===== config.mk =====
export PLATFORM = ihp-sg13g2
export DESIGN_NAME = register_sin_deserializer_flat
export DESIGN_NICKNAME = d
export VERILOG_FILES = /design/src/rtl/register_sin_deserializer_pkg.sv /design/src/rtl/register_sin_deserializer_if.sv /design/src/rtl/register_sin_deserializer_bit_counter.sv /design/src/rtl/register_sin_deserializer.sv /design/src/flat_wrapper.sv
export SDC_FILE = /design/constraint.sdc
export NUM_CORES = 1
export LEC_CHECK = 0
export BUFFER_PORTS_ARGS = -buffer_cell sg13g2_buf_2
export CELL_PAD_IN_SITES_DETAIL_PLACEMENT = 0
export CELL_PAD_IN_SITES_GLOBAL_PLACEMENT = 1
export CORE_AREA = 18 18 81 84
export CTS_CLUSTER_SIZE = 6
export DETAILED_ROUTE_END_ITERATION = 7
export DIE_AREA = 0 0 99 102
export GPL_TIMING_DRIVEN = 0
export PLACE_DENSITY = 0.58
export REMOVE_ABC_BUFFERS = 1
export SKIP_CTS_REPAIR_TIMING = 1
export SLEW_MARGIN = 20
export SYNTH_ARGS = -nofsm -noshare
export SYNTH_HDL_FRONTEND = slang
export SYNTH_SLANG_ARGS = --single-unit

===== constraint.sdc =====
create_clock -name clk -period 1.3 [get_ports clk]
set_clock_uncertainty 0.05 [all_clocks]
set_input_delay 0 -clock clk [delete_from_list [all_inputs] [get_ports clk]]
set_output_delay 0 -clock clk [all_outputs]
set_load 0.05 [all_outputs]

===== src/rtl/register_sin_deserializer_pkg.sv =====
// Shared types and defaults for the serial-in word deserializer.
package deser_pkg;

    localparam int DEF_WIDTH = 4;

    typedef enum logic {
        IDLE = 1'b0,
        RECV = 1'b1
    } state_e;

endpackage


===== src/rtl/register_sin_deserializer_if.sv =====
// Control, serial input and parallel result bundle of the deserializer.
interface register_sin_deserializer_if
    #(parameter int WIDTH = deser_pkg::DEF_WIDTH);

    logic             clr;
    logic             start;
    logic             shift_en;
    logic             serial_in;
    logic [WIDTH-1:0] data_out;
    logic             valid;
    logic             busy;
    logic             overrun;

    modport master (
        output clr, start, shift_en, serial_in,
        input  data_out, valid, busy, overrun
    );

    modport slave (
        input  clr, start, shift_en, serial_in,
        output data_out, valid, busy, overrun
    );

endinterface


===== src/rtl/register_sin_deserializer_bit_counter.sv =====
// Bit counter with sync clear/increment and a WIDTH-1 terminal flag.
module bit_counter_clr_inc
    import deser_pkg::*;
#(
    parameter int WIDTH = DEF_WIDTH
) (
    input  logic clk,
    input  logic rst,
    input  logic clr,
    input  logic inc,
    output logic tc
);

    localparam int CNT_W = $clog2(WIDTH + 1);

    logic [CNT_W-1:0] cnt_q;
    logic [CNT_W-1:0] cnt_d;

    always_comb begin
        cnt_d = cnt_q;
        if (clr) begin
            cnt_d = '0;
        end else if (inc) begin
            cnt_d = cnt_q + CNT_W'(1);
        end
    end

    always_ff @(posedge clk or posedge rst) begin
        if (rst) begin
            cnt_q <= '0;
        end else begin
            cnt_q <= cnt_d;
        end
    end

    assign tc = (cnt_q == CNT_W'(WIDTH - 1));

endmodule


===== src/rtl/register_sin_deserializer.sv =====
// LSB-first serial-in, parallel-out receiver with valid pulse and
// sticky overrun flag for a start seen mid-word.
module register_sin_deserializer
    import deser_pkg::*;
#(
    parameter int WIDTH = DEF_WIDTH
) (
    input  logic                        clk,
    input  logic                        rst,
    register_sin_deserializer_if.slave  bus
);

    state_e           state_q, state_d;
    logic [WIDTH-1:0] shreg_q, shreg_d;
    logic [WIDTH-1:0] data_out_q, data_out_d;
    logic             valid_q, valid_d;
    logic             busy_q, busy_d;
    logic             overrun_q, overrun_d;

    logic             tc;
    logic             sample;
    logic             done;
    logic             cnt_clr;
    logic [WIDTH-1:0] shifted;

    assign sample  = (state_q == RECV) && bus.shift_en;
    assign done    = sample && tc;
    assign shifted = {bus.serial_in, shreg_q[WIDTH-1:1]};
    assign cnt_clr = bus.clr || done ||
                     ((state_q == IDLE) && bus.start);

    bit_counter_clr_inc #(
        .WIDTH (WIDTH)
    ) u_cnt (
        .clk (clk),
        .rst (rst),
        .clr (cnt_clr),
        .inc (sample),
        .tc  (tc)
    );

    always_comb begin
        state_d    = state_q;
        shreg_d    = shreg_q;
        data_out_d = data_out_q;
        valid_d    = 1'b0;
        overrun_d  = overrun_q;
        if (bus.clr) begin
            state_d    = IDLE;
            shreg_d    = '0;
            data_out_d = '0;
            overrun_d  = 1'b0;
        end else begin
            unique case (state_q)
                IDLE: begin
                    if (bus.start) begin
                        state_d = RECV;
                        shreg_d = '0;
                    end
                end
                RECV: begin
                    // start mid-word only flags; the word still completes
                    if (bus.start) begin
                        overrun_d = 1'b1;
                    end
                    if (bus.shift_en) begin
                        shreg_d = shifted;
                        if (tc) begin
                            data_out_d = shifted;
                            valid_d    = 1'b1;
                            state_d    = IDLE;
                        end
                    end
                end
                default: state_d = IDLE;
            endcase
        end
        busy_d = (state_d == RECV);
    end

    always_ff @(posedge clk or posedge rst) begin
        if (rst) begin
            state_q    <= IDLE;
            shreg_q    <= '0;
            data_out_q <= '0;
            valid_q    <= 1'b0;
            busy_q     <= 1'b0;
            overrun_q  <= 1'b0;
        end else begin
            state_q    <= state_d;
            shreg_q    <= shreg_d;
            data_out_q <= data_out_d;
            valid_q    <= valid_d;
            busy_q     <= busy_d;
            overrun_q  <= overrun_d;
        end
    end

    assign bus.data_out = data_out_q;
    assign bus.valid    = valid_q;
    assign bus.busy     = busy_q;
    assign bus.overrun  = overrun_q;

endmodule


===== src/flat_wrapper.sv =====
// flat-port wrapper written by rule: the top's interface ports become plain ports
module register_sin_deserializer_flat import deser_pkg::*;
#(
    parameter int WIDTH = DEF_WIDTH
)
  (clk, rst, bus_clr, bus_start, bus_shift_en, bus_serial_in, bus_data_out, bus_valid, bus_busy, bus_overrun);
  register_sin_deserializer_if #(.WIDTH(WIDTH)) bus_i ();
  input  logic clk;
  input  logic rst;
  input wire logic [$bits(bus_i.clr)-1:0] bus_clr;
  input wire logic [$bits(bus_i.start)-1:0] bus_start;
  input wire logic [$bits(bus_i.shift_en)-1:0] bus_shift_en;
  input wire logic [$bits(bus_i.serial_in)-1:0] bus_serial_in;
  output wire logic [$bits(bus_i.data_out)-1:0] bus_data_out;
  output wire logic [$bits(bus_i.valid)-1:0] bus_valid;
  output wire logic [$bits(bus_i.busy)-1:0] bus_busy;
  output wire logic [$bits(bus_i.overrun)-1:0] bus_overrun;
  assign bus_i.clr = bus_clr;
  assign bus_i.start = bus_start;
  assign bus_i.shift_en = bus_shift_en;
  assign bus_i.serial_in = bus_serial_in;
  assign bus_data_out = bus_i.data_out;
  assign bus_valid = bus_i.valid;
  assign bus_busy = bus_i.busy;
  assign bus_overrun = bus_i.overrun;
  register_sin_deserializer #(.WIDTH(WIDTH)) u_core (.clk(clk), .rst(rst), .bus(bus_i));
endmodule

==> results.ini, run 1 <==
[timing]
setup_tns_ps=0
hold_viol_final=0
slew_headroom=0.894
worst_pin_slew_ps=266
finalCritPeriodShare=0.829
setup-violations-final=0
min_period_ps=1080
slew_violations=0
grt_setup_unrepaired=false
setup_ws_ps=223
whs_ps=35.0
drv_fanout=0
fmax_mhz=928

[detailed_routing]
vias=441
wl_metal4_um=0
antenna_left=0
drt_pre_antenna_iters=2
viasPerCell=5.38
wl_metal3_um=889
drt-metal2-wl_um=1090
remaining_drc_errors=0
wirelength_um=1980
drtIter0Drc=20
post_drt_wl_per_cell_um=24.2

[setup_path]
critical_path_required_ps=1320
ff2ff_path_depth=4
end_kind=flip-flop
slowest_delay_ps=240
reg2reg_from=u_core.state_q
cp.arrival_ps=1100
worstReg2RegEnd=u_core.bus.data_out[2]
regToRegSetupSlack_ps=220
path_buf_inv=1
path_cells=buf_1, nand2_2, nor3_2, mux2_1
cpLargestDelayFamily=simple AND/OR/NAND/NOR gates
start_kind=flip-flop
cp_slowest_cell=nor3_2
crit_type=reg2reg
critPathMaxFanout=8

[cells_and_area]
nets=89
drive_gt1_frac=0.207
num-fill-cells=269
syn_to_final_growth_pct=14.9
layout_commonest_cell=buf_2
antenna_cells=0
layout_common_cells=buf_2, dfrbpq_1, nor2b_1, buf_1, mux2_1

[worst_hold_path]
min_to=u_core.bus.data_out[3]
hold_depth=3
hp-class=in2reg
worstHoldStart=bus_serial_in

[clock_tree]
cts_sinks=13
cts_root_buf=buf_2
cts_tree=done
numCtsBuffers=3
clk_pin_slew_ps=80
cts_max_path_buffers=2
clock_latency_ps=180
cts-htree-levels=1

[place]
port_buffers=12
gp_congestion=0.457
hpwl_um=1430
place_ws_ps=239

[logic_synthesis]
yosys.cell_types.count=19
syn_area_per_cell_um2=18.7
ys_seq_elements=13
syn-cell-area_um2=1140
yosysWarnings=1
synthCells=61
ys_seq_area_frac=0.557
synthFlopType=dfrbpq_1

[grt]
grt_pass1_wl_um=3280
grtUsageTotal=0.0310
grt_max_degree=9
antenna_found_initial=0
overflow=0
grt_pass1_vias=493

[die]
start_util=0.285
rows=17
core_um2=4010
fp.dieW_um=99
taps=0
die_h_um=102
pin_count=13
die_area_um2=10100

[power_and_ir_drop]
power_frac_comb=0.078
power.density_nw_per_um2=563
internal_power_w=0.000614
power_frac_clock=0.185
ir_drop_uv=2830
p_leak_nw=173
switching_share=0.170
switching_power_w=0.000126
pwr-share-seq=0.737

[outcome]
status=finished, final reports clean

[run]
maxCapViolations=0

==> power groups by stage <==
| stage | clock network, W | registers [W] | logic (W) |
|---|---|---|---|
| final | 0.000137 | 0.000545 | 0.0000575 |
| after global routing | 0.000157 | 0.000544 | 0.0000641 |
| after CTS | 0.000142 | 0.000545 | 0.0000546 |
| after detailed placement | 0 | 0.000558 | 0.0000544 |
| after global placement | 0 | 0.000562 | 0.0000444 |
| after floorplan | 0 | 0.000566 | 0.0000194 |
==> cell usage after synthesis, types with 2 or more instances <==
cell type	n	share of area
inv_1	3	0.014
mux2_1	6	0.095
a21oi_1	4	0.032
nor2b_1	9	0.071
nor3_1	2	0.016
nand2b_1	2	0.016
a22oi_1	2	0.019
nand2_1	3	0.019
dfrbpq_1	13	0.56
nand3_1	4	0.032
nor2_1	5	0.032
==> cell families after synthesis <==
logic type | Yosys count | share of synthesized area
flops | 13 | 0.557
xor+xnor | 1 | 0.0127
mux | 6 | 0.0952
buf+inv | 7 | 0.0619
simple gates | 27 | 0.210
compound gates | 7 | 0.0634
==> per-layer routing <==
layer	vias to the layer above	track usage	part of all wire
Metal1	258	-	-
Metal2	183	0.0780	0.55
Metal3	0	0.0487	0.45
Metal4	0	0	0
Metal5	-	0	0
==> sequential cells by signal, summed over array words and instances, names as in the netlist <==
signal and cells:
u_core.bus.valid 1, u_core.shreg_q 3, u_core.bus.data_out 4, u_core.u_cnt.cnt_q 3, u_core.state_q 1, u_core.bus.overrun 1
==> per-stage QoR <==
step	std cells	power, W	cell area, um2	utilization
after floorplan	57	0.000586	1090	-
after global placement	69	0.000606	1200	0.299
after detailed placement	76	0.000612	1250	0.311
after CTS	80	0.000741	1280	0.319
after global routing	82	0.000765	1310	0.328
final	82	0.000740	1310	0.328
==> worst register-to-register path, delay by kind of cell, from the launching register on <==
family	cells	stage delay [ps]
AND/OR/NAND/NOR	2	320
multiplexers	1	220
buffers and inverters	1	180
flip-flops	1	200
==> layout make-up <==
class | instances | area (um2) | area share
Clock inverter | 1 | 5.44 | 0.00414
Sequential cell | 13 | 637 | 0.485
Inverter | 3 | 16.3 | 0.0124
Multi-Input combinational cell | 41 | 435 | 0.331
Clock buffer | 3 | 27.2 | 0.0207
Timing Repair Buffer | 21 | 192 | 0.146
==> how the worst max path moves through the flow <==
stage | endpoint | from | cells past startpoint | slack (ps)
after floorplan | u_core.bus.data_out[2] | u_core.state_q | 3 | 240
after detailed placement | u_core.bus.data_out[3] | u_core.state_q | 4 | 240
after global routing | u_core.bus.data_out[3] | u_core.state_q | 4 | 130
final | u_core.bus.data_out[2] | u_core.state_q | 4 | 220
after global placement | u_core.bus.data_out[0] | u_core.state_q | 3 | 270
after CTS | u_core.bus.data_out[3] | u_core.state_q | 4 | 210
Note: power is estimated with default switching activity, not from simulation.
==> inputs of run 2 (changes only) <==
--- a/config.mk
+++ b/config.mk
@@ -13,7 +13,7 @@
 export DETAILED_ROUTE_END_ITERATION = 7
 export DIE_AREA = 0 0 99 102
 export GPL_TIMING_DRIVEN = 0
-export PLACE_DENSITY = 0.58
+export PLACE_DENSITY = 0.6
 export REMOVE_ABC_BUFFERS = 1
 export SKIP_CTS_REPAIR_TIMING = 1
 export SLEW_MARGIN = 20
==> constraint.sdc (replaced) <==
create_clock -name clk -period 0.85 [get_ports clk]
set_clock_uncertainty 0.05 [all_clocks]
set_input_delay 0 -clock clk [delete_from_list [all_inputs] [get_ports clk]]
set_output_delay 0 -clock clk [all_outputs]
set_load 0.05 [all_outputs]
==> run 2 against run 1 <==
  * Largest cell class unchanged
  * Worst hold slack hardly changed
  * Die area unchanged
  * Total power grew 54%
  * Combinational power is 69% higher
  * Wire length is 2.1% lower
  * Sequential share of layout area fell by 2.2 points
==> results.ini, run 2 (synthesis gave the netlist of run 1 again) <==
[outcome]
status=finished, final reports clean

[power_and_ir_drop]
power_frac_clock=0.179
p_leak_nw=168
ir_drop_uv=5890
power.density_nw_per_um2=821
switching_power_w=0.000188
switching_share=0.165
internal_power_w=0.000948
pwr-share-seq=0.736
power_frac_comb=0.086

[die]
taps=0
start_util=0.285
die_h_um=102
rows=17
core_um2=4010
fp.dieW_um=99
pin_count=13
die_area_um2=10100

[setup_path]
end_kind=flip-flop
cp.arrival_ps=860
critPathMaxFanout=8
critical_path_required_ps=870
start_kind=flip-flop
crit_type=reg2reg

[clock_tree]
cts_tree=done
cts_sinks=13
numCtsBuffers=3
cts-htree-levels=1
cts_max_path_buffers=2
clock_latency_ps=170
cts_root_buf=buf_2
clk_pin_slew_ps=80

[timing]
fmax_mhz=1180
finalCritPeriodShare=0.994
drv_fanout=0
worst_pin_slew_ps=241
slew_violations=0
setup_tns_ps=0
slew_headroom=0.904
grt_setup_unrepaired=true
setup-violations-final=0
hold_viol_final=0
min_period_ps=844

[detailed_routing]
remaining_drc_errors=0
drt_pre_antenna_iters=3
wl_metal4_um=0
wirelength_um=1940
vias=457
drtIter0Drc=11
viasPerCell=5.25
post_drt_wl_per_cell_um=22.3
antenna_left=0
wl_metal3_um=891
drt-metal2-wl_um=1050

[grt]
grt_max_degree=9
overflow=0
grt_pass1_wl_um=3070
antenna_found_initial=0
grt_pass1_vias=491
grtUsageTotal=0.0290

[cells_and_area]
layout_commonest_cell=buf_2
drive_gt1_frac=0.276
antenna_cells=0
layout_common_cells=buf_2, dfrbpq_1, nor2b_1, buf_1, mux2_1
num-fill-cells=271
layout.cells.non_filler=87
largest_reg_flops=4
nets=94
syn_to_final_growth_pct=21.1
final_util=0.345

[place]
hpwl_um=1430
dp_cells=77
port_buffers=12
gp_congestion=0.471

[worst_hold_path]
hp-class=in2reg

[run]
maxCapViolations=0

## run 2: final timing paths
kind                                          end                   from  cells after the start  slack (ps)
setup / recovery           u_core.bus.data_out[3]         u_core.state_q                      5           6
min in group asynchronous       u_core.shreg_q[1]                    rst                      3         160
hold reg to reg             u_core.u_cnt.cnt_q[2]  u_core.u_cnt.cnt_q[2]                      2         250
hold / removal             u_core.bus.data_out[3]          bus_serial_in                      3          40
setup reg to reg           u_core.bus.data_out[3]         u_core.state_q                      5           6
max in group asynchronous   u_core.u_cnt.cnt_q[2]                    rst                      3         480
## run 2: per-layer routing
| metal | global-route usage | vias up | part of all wire |
|---|---|---|---|
| Metal1 | - | 267 | - |
| Metal2 | 0.0691 | 190 | 0.54 |
| Metal4 | 0 | 0 | 0 |
| Metal3 | 0.0487 | 0 | 0.46 |
| Metal5 | 0 | - | 0 |
## run 2: critical path, stage by stage, from the launching register on
cell and delay, ps:
dfrbpq_2 220, buf_8 80, nand2_2 50, nor3_2 90
buf_8 110, mux2_1 150
## run 2: final cells by class
class	instances	area [um2]	area share
Clock inverter	1	5.44	0.00393
Multi-Input combinational cell	41	439	0.317
Clock buffer	3	27.2	0.0197
Timing Repair Buffer	26	256	0.185
Inverter	3	16.3	0.0118
Sequential cell	13	640	0.463
## run 2: stage by stage
step / hold WS (ps) / setup slack (ps) / power [W] / cell area, um2
6_report: 35.1 / 5.52 / 0.00114 / 1380
5_1_grt: 20.1 / -42.1 / 0.00118 / 1380
4_1_cts: -30.9 / -234 / 0.00113 / 1290
3_5_place_dp: 167 / -212 / 0.000937 / 1260
3_3_place_gp: 163 / -185 / 0.000927 / 1200
2_1_floorplan: 2.72 / -206 / 0.000896 / 1090
## run 2: power groups by stage
stage	registers, W	clock network [W]	logic (W)
2_1_floorplan	0.000866	0	0.0000297
3_3_place_gp	0.000859	0	0.0000683
3_5_place_dp	0.000854	0	0.0000835
4_1_cts	0.000834	0.000213	0.0000838
5_1_grt	0.000833	0.000236	0.000107
6_report	0.000836	0.000203	0.0000974
==> inputs of run 3 (changes only) <==
==> constraint.sdc (replaced) <==
create_clock -name clk -period 0.85 [get_ports clk]
set_clock_uncertainty 0.05 [all_clocks]
set_input_delay 0.17 -clock clk [delete_from_list [all_inputs] [get_ports clk]]
set_output_delay 0.17 -clock clk [all_outputs]
set_load 0.05 [all_outputs]
==> run 3 against run 2 <==
  * Largest cell class unchanged
  * Final area is 0.79% lower
  * Via count decreased by 0.66%
  * Critical endpoint unchanged
  * Global-route usage stayed put
  * Die area unchanged
  * Cell count shrank 1.1%
  * Sequential power about the same
  * Highest routed layer unchanged
  * Non-clock buffer count down 1
  * Worst setup slack got worse by 1.0 ps
  * Flip-flop and latch count unchanged
  * Wire length shrank 0.10%
  * First-iteration DRC count grew 27%
  * Clock power about the same
==> results.ini, run 3 (synthesis gave the netlist of run 1 again) <==
[outcome]
status=finished, final reports clean

[power_and_ir_drop]
ir_drop_uv=5890
p_total_w=0.00114
p_leak_nw=168
power.density_nw_per_um2=827

[cells_and_area]
antenna_cells=0
nets=93
syn_to_final_growth_pct=20.2
layout_commonest_cell=buf_2
layout_common_cells=buf_2, dfrbpq_1, nor2b_1, buf_1, mux2_1
largest_reg_flops=4
final_area_um2=1370
final_util=0.343
drive_gt1_frac=0.279

[place]
place_area_um2=1260
hpwl_um=1430
gp_congestion=0.471
place_ws_ps=-212
port_buffers=12

[grt]
gr-max-usage-layer=Metal2
antenna_found_initial=0
grtUsageTotal=0.0290
grt_util_metal2=0.0691
grt_pass1_wl_um=3070
grtUsagemetal4=0
grt_max_degree=9
grt_use_metal3=0.0487
overflow=0
grt_pass1_vias=491

[timing]
finalCritPeriodShare=0.995
min_period_ps=846
drv_fanout=0
setup_ws_ps=4.48
slew_violations=0
grt_setup_unrepaired=true
setup-violations-final=0
whs_ps=153
fmax_mhz=1180
slew_headroom=0.904
worst_pin_slew_ps=241
hold_viol_final=0

[die]
die_area_um2=10100
pin_count=13
start_util=0.285
fp.dieW_um=99
core_um2=4010
die_h_um=102
rows=17
taps=0

[setup_path]
critical_path_required_ps=870
regToRegSetupSlack_ps=4
ff2ff_path_depth=5
critPathMaxFanout=8
cp.arrival_ps=860
worstReg2RegEnd=u_core.bus.data_out[3]
crit_type=reg2reg
start_kind=flip-flop
cp-startpoint=u_core.state_q
reg2reg_from=u_core.state_q
endpoint=u_core.bus.data_out[3]
end_kind=flip-flop

[detailed_routing]
antenna_left=0
wirelength_um=1940
drt_pre_antenna_iters=3
vias=454
drtIter0Drc=14
viasPerCell=5.28
post_drt_wl_per_cell_um=22.5
remaining_drc_errors=0

[clock_tree]
cts_sinks=13
clk_pin_slew_ps=80
cts-htree-levels=1
cts_root_buf=buf_2
numCtsBuffers=3
cts_tree=done
clock_latency_ps=170
cts_max_path_buffers=2

[worst_hold_path]
hp-class=in2reg

[run]
maxCapViolations=0

## run 3: worst min path at each step
stage | from | to | slack, ps | cells after the start
after CTS | bus_start | u_core.bus.overrun | 140 | 3
final | bus_start | u_core.bus.overrun | 150 | 3
after global placement | u_core.bus.overrun | u_core.bus.overrun | 230 | 2
after global routing | bus_start | u_core.bus.overrun | 140 | 3
after detailed placement | u_core.bus.overrun | u_core.bus.overrun | 230 | 2
after floorplan | bus_clr | u_core.shreg_q[1] | 170 | 1
## run 3: through the flow
stage / TNS (ps) / std cells
finish: 0 / 86
global route: -231 / 86
CTS: -1610 / 81
detailed placement: -1290 / 77
global placement: -1020 / 69
floorplan: -1380 / 57
## run 3: critical path, cell delays in order (launching register included)
cell	delay, ps
dfrbpq_2	220
buf_8	80
nand2_2	50
nor3_2	90
buf_8	110
mux2_1	150
## run 3: layout make-up
class                      count  area, um2
multi-input combinational     41        439
inverter                       3       16.3
clock inverter                 1       5.44
clock buffer                   3       27.2
sequential                    13        640
fill                         273       2640
timing repair buffer          25        245
## run 3: where the power goes
part	internal, W	total [W]	switching, W
combinational	0.0000413	0.0000962	0.0000549
sequential	0.000831	0.000836	0.00000478
clock	0.0000747	0.000203	0.000128
total	0.000947	0.00114	0.000188
## run 3: layer usage
| metal | routed length, um | share of wire |
|---|---|---|
| Metal2 | 1040 | 0.54 |
| Metal3 | 896 | 0.46 |
| Metal4 | 0 | 0 |
| Metal5 | 0 | 0 |
